File: src/rtl/sha256_pkg.sv
// Shared SHA-256 definitions: controller state encoding, default round count
// and the initial hash value used by the hash-state register and var-init mux.
package sha256_pkg;

  localparam int NUM_ROUNDS_DEF = 64;

  typedef logic [2:0] ctrl_state_t;

  localparam ctrl_state_t ST_IDLE  = 3'd0;
  localparam ctrl_state_t ST_LOAD  = 3'd1;
  localparam ctrl_state_t ST_ROUND = 3'd2;
  localparam ctrl_state_t ST_FINAL = 3'd3;
  localparam ctrl_state_t ST_HOLD  = 3'd4;

  localparam logic [31:0] IV_H0 = 32'h6a09e667;
  localparam logic [31:0] IV_H1 = 32'hbb67ae85;
  localparam logic [31:0] IV_H2 = 32'h3c6ef372;
  localparam logic [31:0] IV_H3 = 32'ha54ff53a;
  localparam logic [31:0] IV_H4 = 32'h510e527f;
  localparam logic [31:0] IV_H5 = 32'h9b05688c;
  localparam logic [31:0] IV_H6 = 32'h1f83d9ab;
  localparam logic [31:0] IV_H7 = 32'h5be0cd19;

  // H0 sits in the most significant word, matching the a..h packing order.
  localparam logic [255:0] IV_STATE = {IV_H0, IV_H1, IV_H2, IV_H3,
                                       IV_H4, IV_H5, IV_H6, IV_H7};

  function automatic logic [31:0] iv_word(input logic [2:0] idx);
    logic [31:0] w;
    w = '0;
    case (idx)
      3'd0: w = IV_H0;
      3'd1: w = IV_H1;
      3'd2: w = IV_H2;
      3'd3: w = IV_H3;
      3'd4: w = IV_H4;
      3'd5: w = IV_H5;
      3'd6: w = IV_H6;
      default: w = IV_H7;
    endcase
    return w;
  endfunction

endpackage

File: src/rtl/sha256_round_cnt.sv
// Round index counter: clears to zero, counts while enabled and flags the last
// round so the controller can leave the ROUND state without a visible wrap.
module sha256_round_cnt
  import sha256_pkg::*;
#(
  parameter int NUM_ROUNDS = NUM_ROUNDS_DEF,
  parameter int ROUND_W    = 6
) (
  input  logic               clk,
  input  logic               reset,
  input  logic               clr,
  input  logic               en,
  output logic [ROUND_W-1:0] cnt,
  output logic               tc
);

  localparam logic [ROUND_W-1:0] LAST_IDX = ROUND_W'(NUM_ROUNDS - 1);

  assign tc = (cnt == LAST_IDX);

  always_ff @(posedge clk or posedge reset) begin
    if (reset) begin
      cnt <= '0;
    end else if (clr) begin
      cnt <= '0;
    end else if (en) begin
      if (tc) begin
        cnt <= '0;
      end else begin
        cnt <= cnt + ROUND_W'(1);
      end
    end
  end

endmodule

File: src/rtl/sha256_block_ctrl.sv
// SHA-256 block sequencer: accepts message blocks, steps the round core through
// one compression and tracks message boundaries for IV re-init and digest hand-off.
module sha256_block_ctrl
  import sha256_pkg::*;
#(
  parameter int NUM_ROUNDS = NUM_ROUNDS_DEF,
  parameter int ROUND_W    = 6
) (
  input  logic               clk,
  input  logic               reset,
  input  logic               blk_valid,
  input  logic               blk_last,
  output logic               blk_ready,
  output logic               load_w,
  output logic               init_vars,
  output logic               iv_sel,
  output logic               hash_init,
  output logic               round_en,
  output logic [ROUND_W-1:0] round_idx,
  output logic               hash_update,
  output logic               digest_valid,
  input  logic               digest_ack,
  output logic               busy
);

  ctrl_state_t state;
  logic        first;
  logic        last_q;
  logic        cnt_clr;
  logic        cnt_en;
  logic        cnt_tc;

  assign cnt_clr = (state == ST_LOAD);
  assign cnt_en  = (state == ST_ROUND);

  sha256_round_cnt #(
    .NUM_ROUNDS (NUM_ROUNDS),
    .ROUND_W    (ROUND_W)
  ) u_round_cnt (
    .clk   (clk),
    .reset (reset),
    .clr   (cnt_clr),
    .en    (cnt_en),
    .cnt   (round_idx),
    .tc    (cnt_tc)
  );

  // first marks the next accepted block as the start of a message; it is
  // refreshed in FINAL so an abandoned block (reset) leaves it set.
  always_ff @(posedge clk or posedge reset) begin
    if (reset) begin
      state  <= ST_IDLE;
      first  <= 1'b1;
      last_q <= 1'b0;
    end else begin
      case (state)
        ST_IDLE: begin
          if (blk_valid) begin
            last_q <= blk_last;
            state  <= ST_LOAD;
          end
        end
        ST_LOAD: begin
          state <= ST_ROUND;
        end
        ST_ROUND: begin
          if (cnt_tc) begin
            state <= ST_FINAL;
          end
        end
        ST_FINAL: begin
          first <= last_q;
          state <= last_q ? ST_HOLD : ST_IDLE;
        end
        ST_HOLD: begin
          if (digest_ack) begin
            state <= ST_IDLE;
          end
        end
        default: begin
          state <= ST_IDLE;
        end
      endcase
    end
  end

  // load_w is the accept strobe itself, so the W schedule latches the block
  // on the same edge the handshake completes.
  always_comb begin
    blk_ready    = 1'b0;
    load_w       = 1'b0;
    init_vars    = 1'b0;
    iv_sel       = 1'b0;
    hash_init    = 1'b0;
    round_en     = 1'b0;
    hash_update  = 1'b0;
    digest_valid = 1'b0;
    busy         = 1'b0;
    case (state)
      ST_IDLE: begin
        blk_ready = 1'b1;
        load_w    = blk_valid;
      end
      ST_LOAD: begin
        init_vars = 1'b1;
        iv_sel    = first;
        hash_init = first;
        busy      = 1'b1;
      end
      ST_ROUND: begin
        round_en = 1'b1;
        busy     = 1'b1;
      end
      ST_FINAL: begin
        hash_update = 1'b1;
        busy        = 1'b1;
      end
      ST_HOLD: begin
        digest_valid = 1'b1;
      end
      default: begin
        blk_ready = 1'b0;
      end
    endcase
  end

endmodule
File: config.mk
export PLATFORM = ihp-sg13g2
export DESIGN_NAME = sha256_block_ctrl
export DESIGN_NICKNAME = d
export VERILOG_FILES = /design/src/rtl/sha256_pkg.sv /design/src/rtl/sha256_round_cnt.sv /design/src/rtl/sha256_block_ctrl.sv
export SDC_FILE = /design/constraint.sdc
export NUM_CORES = 1
export LEC_CHECK = 0
export BUFFER_PORTS_ARGS = -buffer_cell sg13g2_buf_1
export CAP_MARGIN = 10
export CORE_AREA = 22 22 85 88
export CTS_BUF_LIST = sg13g2_buf_4
export CTS_CLUSTER_SIZE = 6
export DETAILED_ROUTE_END_ITERATION = 10
export DIE_AREA = 0 0 107 110
export HOLD_SLACK_MARGIN = 0.05
export SKIP_CTS_REPAIR_TIMING = 1
export SYNTH_ARGS = -nofsm -noshare
export SYNTH_HDL_FRONTEND = slang
export SYNTH_SLANG_ARGS = --single-unit
File: constraint.sdc
create_clock -name clk -period 0.8 [get_ports clk]
set_input_delay 0.2 -clock clk [delete_from_list [all_inputs] [get_ports clk]]
set_output_delay 0.2 -clock clk [all_outputs]
set_load 0.01 [all_outputs]
**Word level (Yosys, flattened, before mapping)**

Cells that the tools add are included.

- Output and inout port bits: 15
- Input port bits: 5
- Flip-flop bits (word level): 11
- Logic and storage cells: 34

- Equality and inequality tests: 8
- Multiplexer cells: 16
- Add/sub/neg operators: 1
- Reductions and logical operators: 5

Operator list:

| kind | count |
|---|---|
| $mux 6 | 3 |
| $pmux 3 s5 | 1 |
| $mux 3 | 4 |
| $mux 1 | 8 |
| $add 6x1->6 const B | 1 |
| $eq 3x2->1 const B | 2 |
| $eq 6x6->1 const B | 1 |
| $ne 2x2->1 const B | 2 |
| $eq 3x1->1 const B | 1 |
| $eq 3x3->1 const B | 1 |
| $logic_not 3->1 | 1 |
| $reduce_and 3->1 | 1 |
| $reduce_or 3->1 | 1 |
| $ne 2x1->1 const B | 1 |
| $reduce_and 2->1 | 1 |
| $reduce_bool 2->1 | 1 |

**Longest topological paths before layout**

Gate-level depths: netlist of run 1.

- Depth after elaboration: 4
- Depth in mapped cells: 5
- Mapped depth without buffers: 3

**Modules after synthesis**

A second synthesis of run 1 with hierarchy kept.

- Cells, all modules: 58
- Area total of the unflattened synthesis: 983.4 sq um

By module, submodules not included:

| module | times used | cells an instance | area an instance (sq um) | sequential area each (sq um) |
|---|---|---|---|---|
| sha256_round_cnt | 1 | 28 | 506.2 | 293.9 |
| sha256_block_ctrl | 1 | 30 | 477.2 | 244.9 |

**Worst setup path after synthesis of run 1**

No wires, ideal clock.

- Path kind: reg2out
- From: register state[2]
- To: output iv_sel
- Cell stages (with the launch flop): 6
- Path buffers: 2
- Slack: -215 ps
- Required time: 600 ps
- Arrival time: 815 ps
- Cells stage by stage: dfrbpq_1 > buf_8 > nor2_1 > and2_1 > nor2b_1 > buf_1

- Longest elaborated chain between the ends: 2

RTL lines:

| what | RTL line | source |
|---|---|---|
| from (decl) | sha256_block_ctrl.sv:26 | `ctrl_state_t state;` |
| from (signal assigned) | sha256_block_ctrl.sv:73 | `state <= last_q ? ST_HOLD : ST_IDLE;` |
| $eq 3x1->1 | -- |  |
| $mux 1 | -- |  |
| to (decl) | sha256_block_ctrl.sv:16 | `output logic iv_sel,` |

No other way between the ends.

**Final worst setup path of run 1**

- From: register state[2]
- To: output iv_sel

- Longest elaborated chain between the ends: 2

RTL lines:

| what | RTL line | source |
|---|---|---|
| $eq 3x1->1 | sha256_block_ctrl.sv:99 | `case (state)` |
| $mux 1 | sha256_block_ctrl.sv:99 |  |

No other way between the ends.

==> results_dict.tcl, run 1 <==
set metrics [dict create \
    cp_data_required_time_ns 0.60 \
    cp_cell_sequence "nor2_2 -> and2_1 -> nor2b_2 -> buf_2" \
    numCtsBuffers 3 \
    netlist_top_cells_area "dfrbpq_1, mux2_1, inv_1" \
    antenna_found_initial 0 \
    drv_fanout 0 \
    hpwl_um 1900 \
    worst_pin_slew_ns 0.1166 \
    drtIter0Drc 34 \
    track_usage 0.02866 \
    grt_pass1_wl_um 3535 \
    synth_warnings 1 \
    layoutNonFillerInstCount 108 \
    via_count 602 \
    power_w 0.002533 \
    final_cell_mix "buf_1, buf_2, inv_1" \
    postSynthAreaPerCell_um2 16.79 \
    viasPerCell 5.574 \
    drive_gt1_frac 0.2778 \
    finalWorstSetupSlack_ns -0.1741 \
    worstSkewPairLatency_ns 0.17 \
    place_inst 98 \
    clk_pin_slew_ns 0.05 \
    cts_root_buf "buf_4" \
    wl_metal4_um 35 \
    top_layer_used "Metal4" \
    grt_pass1_vias 554 \
    final_hold_viol_count 0 \
    grt-ovfl-total 0 \
    ys_ff_latch 11 \
    slowest_delay_ns 0.22 \
    drc 0 \
    clock_skew_ns 0.003060 \
    fin_crit_ns 0.9741 \
    synth_largest_area_cell "dfrbpq_1" \
    metal3WireLength_um 1151 \
    start_util 0.2784 \
    critPathBufInv 1 \
    antenna_left 0 \
    netlist_instances 67 \
    drt_first_pass_iters 4 \
    cp_slowest_cell "dfrbpq_2" \
    synth_top_area_share 0.4790 \
    worst-path-max-fanout 5 \
    syn2layout_area_growth_pct 30.81 \
    power_density_nw_per_um2 1722 \
    cts_tree "built" \
    htreeDepth 1 \
    gp_congestion 0.4891 \
    ioPinCount 20 \
    placeableCoreArea_um2 4041 \
    cts_sinks 11 \
    crit_arrival_ns 0.77 \
    ir_drop_mv 12.72 \
    antenna_cells 0 \
    finalMaxSlewViolations 0 \
    endpoint_kind "output port" \
    final.period_utilization 1.218 \
    rsz0062_at_grt "true" \
    placementRows 17 \
    die_w_um 107 \
    ys_seq_area_frac 0.4790 \
    synthesis.nets 72 \
    finalWirelength_um 2540 \
    syn_area_um2 1125 \
    slew-limit-headroom 0.9535 \
    drv_cap 0 \
    clk_path_buf_depth 2 \
    wl_per_cell_um 23.52 \
    taps 0 \
    cpLargestDelayFamily "simple AND/OR/NAND/NOR gates" \
    cp-start-kind "register" \
    die_y_um 110 \
    metal2Wirelength_um 1353 \
    finish.net_count 114 \
    synth.distinct_cells 21 \
    violations "negative setup slack" \
    finalSetupViolations 16 \
    die_area_um2 11770 \
    worstSetupPathType "register to output port" \
    status "complete, but fails checks" \
    numPortBuffers 19 \
    holdCritPathClass "primary input to register" \
    grt_max_degree 8 \
    final_common_cell "buf_1" \
    leakagePower_nw 166.8 \
    max_freq_mhz 1027 \
]
area by class of cell:
| type | instances | area, µm² |
|---|---|---|
| fillers | 272 | 2569 |
| multi-input cells | 42 | 462.7 |
| clock inverters | 1 | 5.443 |
| flip-flops and latches | 11 | 547.9 |
| repair buffers | 41 | 357.4 |
| clock buffers | 3 | 43.55 |
| inverters | 10 | 54.43 |
per-layer routing:
metal   GRT usage  vias up
Metal1          -      318
Metal5          0        -
Metal4          0        0
Metal2    0.06618      273
Metal3    0.05000       11
synth_stat cells (all sizes together):
| cell type | count |
|---|---|
| nand2 | 1 |
| nand4 | 5 |
| inv | 10 |
| nand3 | 4 |
| buf | 4 |
| nand3b | 2 |
| and4 | 1 |
| and2 | 5 |
| o21ai | 4 |
| nor2b | 1 |
| nor2 | 5 |
| nor3 | 1 |
| dfrbpq | 11 |
| mux2 | 5 |
| a21oi | 6 |
| xnor2 | 1 |
| nand2b | 1 |
final timing paths:
| kind | cells after the start | end | startpoint | slack (ns) |
|---|---|---|---|---|
| setup / recovery | 4 | iv_sel | state[2] | -0.17 |
| hold / removal | 2 | last_q | blk_last | 0.22 |
| setup reg to reg | 6 | u_round_cnt.cnt[4] | state[0] | -0.10 |
| hold reg to reg | 1 | first | last_q | 0.30 |
| max in group asynchronous | 3 | last_q | reset | 0.37 |
| min in group asynchronous | 2 | u_round_cnt.cnt[0] | reset | 0.24 |
cells by family (layout without fill, tap and decap cells):
kind of cell | Yosys count | in the layout | share of synthesized area
AND/OR/NAND/NOR | 26 | 26 | 0.2226
buffers and inverters | 14 | 55 | 0.1242
flip-flops | 11 | 11 | 0.4790
XOR/XNOR | 1 | 1 | 0.01290
multiplexers | 5 | 5 | 0.08065
AO/OA/AOI/OAI | 10 | 10 | 0.08065
worst reg2reg max path, stage by stage, from the launching register on:
cell,delay [ns]
dfrbpq_2,0.22
buf_1,0.09
nor2_2,0.09
buf_1,0.09
buf_2,0.07
nand3_1,0.08
mux2_1,0.15
flip-flops by register name, indices dropped and copies added, names as in the netlist:
register         flops
u_round_cnt.cnt      6
state                3
first                1
last_q               1
through the flow:
stage	worst slack [ns]	util	setup TNS (ns)	instance area, µm²	hold slack, ns
finish	-0.1741	0.3642	-1.485	1471	0.2204
global route	-0.2288	0.3642	-2.315	1471	0.2124
CTS	-0.2146	0.3350	-1.590	1354	0.2146
detailed placement	-0.02277	0.3229	-0.07545	1305	0.2910
global placement	-0.009707	0.3229	-0.009707	1305	0.2867
floorplan	-0.09930	-	-0.1811	1132	0.2694
where the power goes:
part	total, W	switching, W	internal (W)
combinational	0.00110	0.000553	0.000546
sequential	0.00117	0.000114	0.00105
clock	0.000268	0.000127	0.000142
total	0.00253	0.000794	0.00174
Power figures use the tool's default switching activity.
==> inputs of run 2 (changes only) <==
Settings changed: HOLD_SLACK_MARGIN 0.05 to unset, SYNTH_HIERARCHICAL set to 1.
==> run 2 against run 1 <==
The run still ends with negative setup slack unresolved. Cell area increased by 0.49%. Register-to-register slack better by 0.03 ns. Clock power hardly changed. Clock skew shrank 0.0023 ns. Total power is 0.25% lower. Critical endpoint is now load_w. Non-clock buffer count grew 1.
==> results_dict.tcl, run 2 <==
set metrics [dict create \
    status "complete, but fails checks" \
    violations "negative setup slack" \
    worstSkewPairLatency_ns 0.17 \
    ys_ff_latch 11 \
    viasPerCell 5.029 \
    crit_arrival_ns 0.78 \
    gp_congestion 0.5510 \
    postSynthAreaPerCell_um2 16.96 \
    numPortBuffers 19 \
    grt_pass1_wl_um 3391 \
    synthesis.nets 63 \
    taps 0 \
    synth_common_cells "dfrbpq_1, nor2_1, inv_1" \
    synth_warnings 4 \
    syn2layout_area_growth_pct 50.37 \
    syn_area_um2 983.4 \
    drt_first_pass_iters 4 \
    antenna_found_initial 0 \
    drtIter0Drc 42 \
    cts_tree "built" \
    track_usage 0.02732 \
    slew-limit-headroom 0.9277 \
    swShare 0.2951 \
    wl_per_cell_um 22.51 \
    cp_data_required_time_ns 0.60 \
    power_w 0.002527 \
    max_freq_mhz 1025 \
    numCtsBuffers 3 \
    pwr-share-clk 0.105 \
    holdCritPathClass "primary input to register" \
    htreeDepth 1 \
    final_common_cell "buf_1" \
    clock_skew_ns 0.0007280 \
    final_cell_mix "buf_1, buf_2, nor2_1, inv_1, dfrbpq_1" \
    netlist_top_cells_area "dfrbpq_1, nor2_1, xnor2_1" \
    start_util 0.2434 \
    rsz0062_at_grt "true" \
    fin_tns_setup_ns -1.309 \
    finalWorstSetupSlack_ns -0.1758 \
    netlist_instances 58 \
    finalMaxSlewViolations 0 \
    grt_pass1_vias 548 \
    ys_seq_area_frac 0.5480 \
    synth.distinct_cells 19 \
    die_area_um2 11770 \
    hold_slack_ns 0.2145 \
    drive_gt1_frac 0.3592 \
    finalSetupViolations 15 \
    hpwl_um 1770 \
    post-synth-top-count-cell "dfrbpq_1" \
    synth_flop_cell "dfrbpq_1" \
    die_w_um 107 \
    leakagePower_nw 165.8 \
    clk_path_buf_depth 2 \
    worst-path-max-fanout 4 \
    grt-ovfl-total 0 \
    power.internal_w 0.001781 \
    endpoint_kind "output port" \
    placeableCoreArea_um2 4041 \
    final_hold_viol_count 0 \
    seq_power_share 0.455 \
    die_y_um 110 \
    ioPinCount 20 \
    antenna_left 0 \
    final.period_utilization 1.220 \
    antenna_cells 0 \
    via_count 518 \
    top_register "u_round_cnt/cnt" \
    drc 0 \
    pwr-share-comb 0.440 \
    ir_drop_mv 8.938 \
    cts_sinks 11 \
    synth_top_area_share 0.5480 \
    finalWirelength_um 2319 \
    power.switching_w 0.0007457 \
    finish.net_count 109 \
    cts_root_buf "buf_4" \
    drv_fanout 0 \
    drv_cap 0 \
    cp-start-kind "register" \
    top_regs "u_round_cnt/cnt: 6 flops, state: 3 flops" \
    worstSetupPathType "register to output port" \
    largest_reg_flops 6 \
    dp_slack_ns -0.03636 \
    final_core_util 0.3660 \
    synth_largest_area_cell "dfrbpq_1" \
    grt_max_degree 8 \
    worst_pin_slew_ns 0.1813 \
    power_density_nw_per_um2 1709 \
    clk_pin_slew_ns 0.04 \
    fin_crit_ns 0.9758 \
    placementRows 17 \
]
-- run 2: layer usage --
metal / vias to the layer above / global-route usage / routed length [µm]
Metal1: 292 / - / -
Metal2: 224 / 0.06250 / 1214
Metal3: 2 / 0.04809 / 1090
Metal4: 0 / 0 / 14
Metal5: - / 0 / 0
-- run 2: power by group through the flow --
stage | Combinational (W) | Clock, W | Sequential, W
detailed placement | 0.000860 | 0 | 0.00114
floorplan | 0.000382 | 0 | 0.00120
global placement | 0.000837 | 0 | 0.00114
CTS | 0.000867 | 0.000273 | 0.00113
finish | 0.00111 | 0.000265 | 0.00115
global route | 0.00122 | 0.000299 | 0.00116
-- run 2: cells by family after synthesis --
group           share of synthesized area
buf+inv                           0.04059
flops                              0.5480
xor+xnor                          0.07380
mux                               0.01845
simple gates                       0.2546
compound gates                    0.06458
-- run 2: layout make-up --
type / count / area (µm²)
clock buffer: 3 / 43.55
clock inverter: 1 / 5.443
fill: 281 / 2562
inverter: 6 / 34.47
multi-input combinational: 40 / 446.3
sequential: 11 / 547.9
timing repair buffer: 42 / 401.0
-- run 2: critical path, stage by stage (launching register included) --
cell and delay (ns):
dfrbpq_2 0.21, buf_8 0.08, nor3_2 0.10, and2_2 0.14, buf_8 0.08
-- run 2: final timing paths --
check,from,endpoint,slack [ns],cells after the start
max,state[0],load_w,-0.18,4
min,blk_last,last_q,0.21,2
max reg2reg,state[0],last_q,-0.07,5
min reg2reg,last_q,first,0.31,1
max in group asynchronous,reset,u_round_cnt/cnt[2],0.39,2
min in group asynchronous,reset,state[2],0.34,2
-- run 2: stage by stage --
| stage | instances | cell area (µm²) |
|---|---|---|
| detailed placement | 96 | 1281 |
| global placement | 96 | 1281 |
| CTS | 100 | 1330 |
| finish | 103 | 1479 |
| floorplan | 58 | 997.9 |
| global route | 103 | 1479 |
==> inputs of run 3 (changes only) <==
Settings changed: ABC_AREA set to 1.
==> run 3 against run 2 <==
Clock skew increased by 0.0015 ns. Hold slack better by 0.0063 ns. Count of clock-buffer cells in the layout stayed put. The run still ends with negative setup slack unresolved. First-iteration DRC count is 29% higher. Utilization up 1.4 points. Critical path type unchanged. Highest routed layer is now Metal5. Sequential share of layout area down 1.6 points. Critical endpoint is now hash_update. Area after synthesis rose by 4.1%. Final cell count rose by 12%. Worst setup slack worse by 0.0048 ns. Via count is 16% higher. Register-to-register slack lost 0.02 ns.
==> results_dict.tcl, run 3 <==
set metrics [dict create \
    finalMaxSlewViolations 0 \
    top_regs "u_round_cnt/cnt: 6 flops, state: 3 flops" \
    synth_top_area_share 0.5266 \
    track_usage 0.02669 \
    whs_endpoint "last_q" \
    synth.distinct_cells 17 \
    worstSetupPathType "register to output port" \
    netlist_top_cells_area "dfrbpq_1, nor2_1, inv_1" \
    synth_common_cells "inv_1, dfrbpq_1, nor2_1" \
    syn2layout_area_growth_pct 50.00 \
    synth_flop_cell "dfrbpq_1" \
    r2r_slack_ns -0.09 \
    htreeDepth 1 \
    worst-path-max-fanout 3 \
    rr_endpoint "state[2]" \
    placementRows 17 \
    clk_path_buf_depth 2 \
    leakagePower_nw 162.5 \
    rsz0062_at_grt "true" \
    antenna_found_initial 0 \
    drv_cap 0 \
    worst_pin_slew_ns 0.1736 \
    fin_crit_ns 0.9806 \
    ir_drop_mv 8.832 \
    numPortBuffers 19 \
    grt_max_degree 7 \
    hold_slack_ns 0.2208 \
    numCtsBuffers 3 \
    violations "negative setup slack" \
    final_cell_mix "buf_1, buf_2, inv_1" \
    finalWorstSetupSlack_ns -0.1806 \
    hpwl_um 1866 \
    cts_tree "built" \
    power_density_nw_per_um2 1745 \
    antenna_cells 0 \
    start_util 0.2533 \
    drv_fanout 0 \
    grt-ovfl-total 0 \
    die_y_um 110 \
    synthesis.nets 76 \
    grt_pass1_wl_um 3304 \
    cp-start-kind "register" \
    finish.net_count 121 \
    ys_seq_area_frac 0.5266 \
    synth_largest_area_cell "dfrbpq_1" \
    ioPinCount 20 \
    clk_pin_slew_ns 0.04 \
    drt_first_pass_iters 4 \
    drive_gt1_frac 0.4087 \
    finalSetupViolations 18 \
    wl_per_cell_um 21.61 \
    largest_reg_flops 6 \
    cp_data_required_time_ns 0.60 \
    gp_congestion 0.5032 \
    endpoint_kind "output port" \
    grt_pass1_vias 529 \
    ys_ff_latch 11 \
    worstSkewPairLatency_ns 0.17 \
    die_w_um 107 \
    crit_arrival_ns 0.78 \
    drc 0 \
    via_count 602 \
    holdCritPathClass "primary input to register" \
    syn_area_um2 1023 \
    slew-limit-headroom 0.9308 \
    cts_sinks 11 \
    postSynthAreaPerCell_um2 14.41 \
    place_inst 103 \
    antenna_left 0 \
    placeableCoreArea_um2 4041 \
    post-synth-top-count-cell "inv_1" \
    finalWirelength_um 2485 \
    drtIter0Drc 54 \
    max_freq_mhz 1020 \
    hp-start "blk_last" \
    netlist_instances 71 \
    die_area_um2 11770 \
    r2r_cells 6 \
    viasPerCell 5.235 \
    layoutNonFillerInstCount 115 \
    r2r_start "state[0]" \
    holdPathStages 3 \
    synth_warnings 4 \
    clock_skew_ns 0.002188 \
    final_common_cell "buf_1" \
    status "complete, but fails checks" \
    cts_root_buf "buf_4" \
    taps 0 \
    dp_slack_ns -0.04338 \
    final.period_utilization 1.226 \
    final_hold_viol_count 0 \
    top_register "u_round_cnt/cnt" \
]
-- run 3: through the flow --
step / TNS [ns] / util / instance area [µm²] / power (W)
after floorplan: -0.2653 / - / 1032 / 0.001566
after global placement: 0 / 0.3130 / 1265 / 0.001919
after detailed placement: -0.09036 / 0.3130 / 1265 / 0.001941
after CTS: -1.505 / 0.3251 / 1314 / 0.002206
after global routing: -2.792 / 0.3799 / 1535 / 0.002831
final: -1.866 / 0.3799 / 1535 / 0.002679
-- run 3: logic make-up after synthesis --
family	count (synthesis)	synth area share
DFF	11	0.5266
AOI/OAI and AO/OA	7	0.06206
and+or+nand+nor	38	0.3227
buffers and inverters	15	0.08865
-- run 3: final cells by class --
cell class              instances  area (µm²)
inverters                      14       87.09
fillers                       278        2506
flip-flops and latches         11       544.3
clock inverters                 1       5.443
clock buffers                   3       43.55
multi-input cells              45       448.2
repair buffers                 41       406.4
-- run 3: worst max path at each step --
stage / end / start / cells after the start / slack (ns)
6_report: hash_update / state[0] / 5 / -0.18
5_1_grt: hash_update / state[0] / 5 / -0.25
2_1_floorplan: u_round_cnt/cnt[5] / state[2] / 7 / -0.07
3_3_place_gp: u_round_cnt/cnt[5] / state[2] / 7 / 0.009
4_1_cts: round_en / state[2] / 5 / -0.19
3_5_place_dp: u_round_cnt/cnt[5] / state[2] / 7 / -0.04
-- run 3: power by group --
| part | switching [W] | internal (W) |
|---|---|---|
| Clock | 0.000123 | 0.000142 |
| Sequential | 0.0000919 | 0.00101 |
| Combinational | 0.000619 | 0.000691 |
| Total | 0.000834 | 0.00184 |
-- run 3: routing by layer --
metal	GRT usage	share of wire	routed length [µm]
Metal5	0	0.00080	2
Metal4	0	0.027	66
Metal3	0.04236	0.43	1071
Metal2	0.06699	0.54	1344
-- run 3: critical path: stages, from the launching register on --
cell and delay (ns):
dfrbpq_2 0.20, buf_1 0.09, buf_8 0.08, nand3_1 0.10, inv_1 0.05, buf_2 0.08
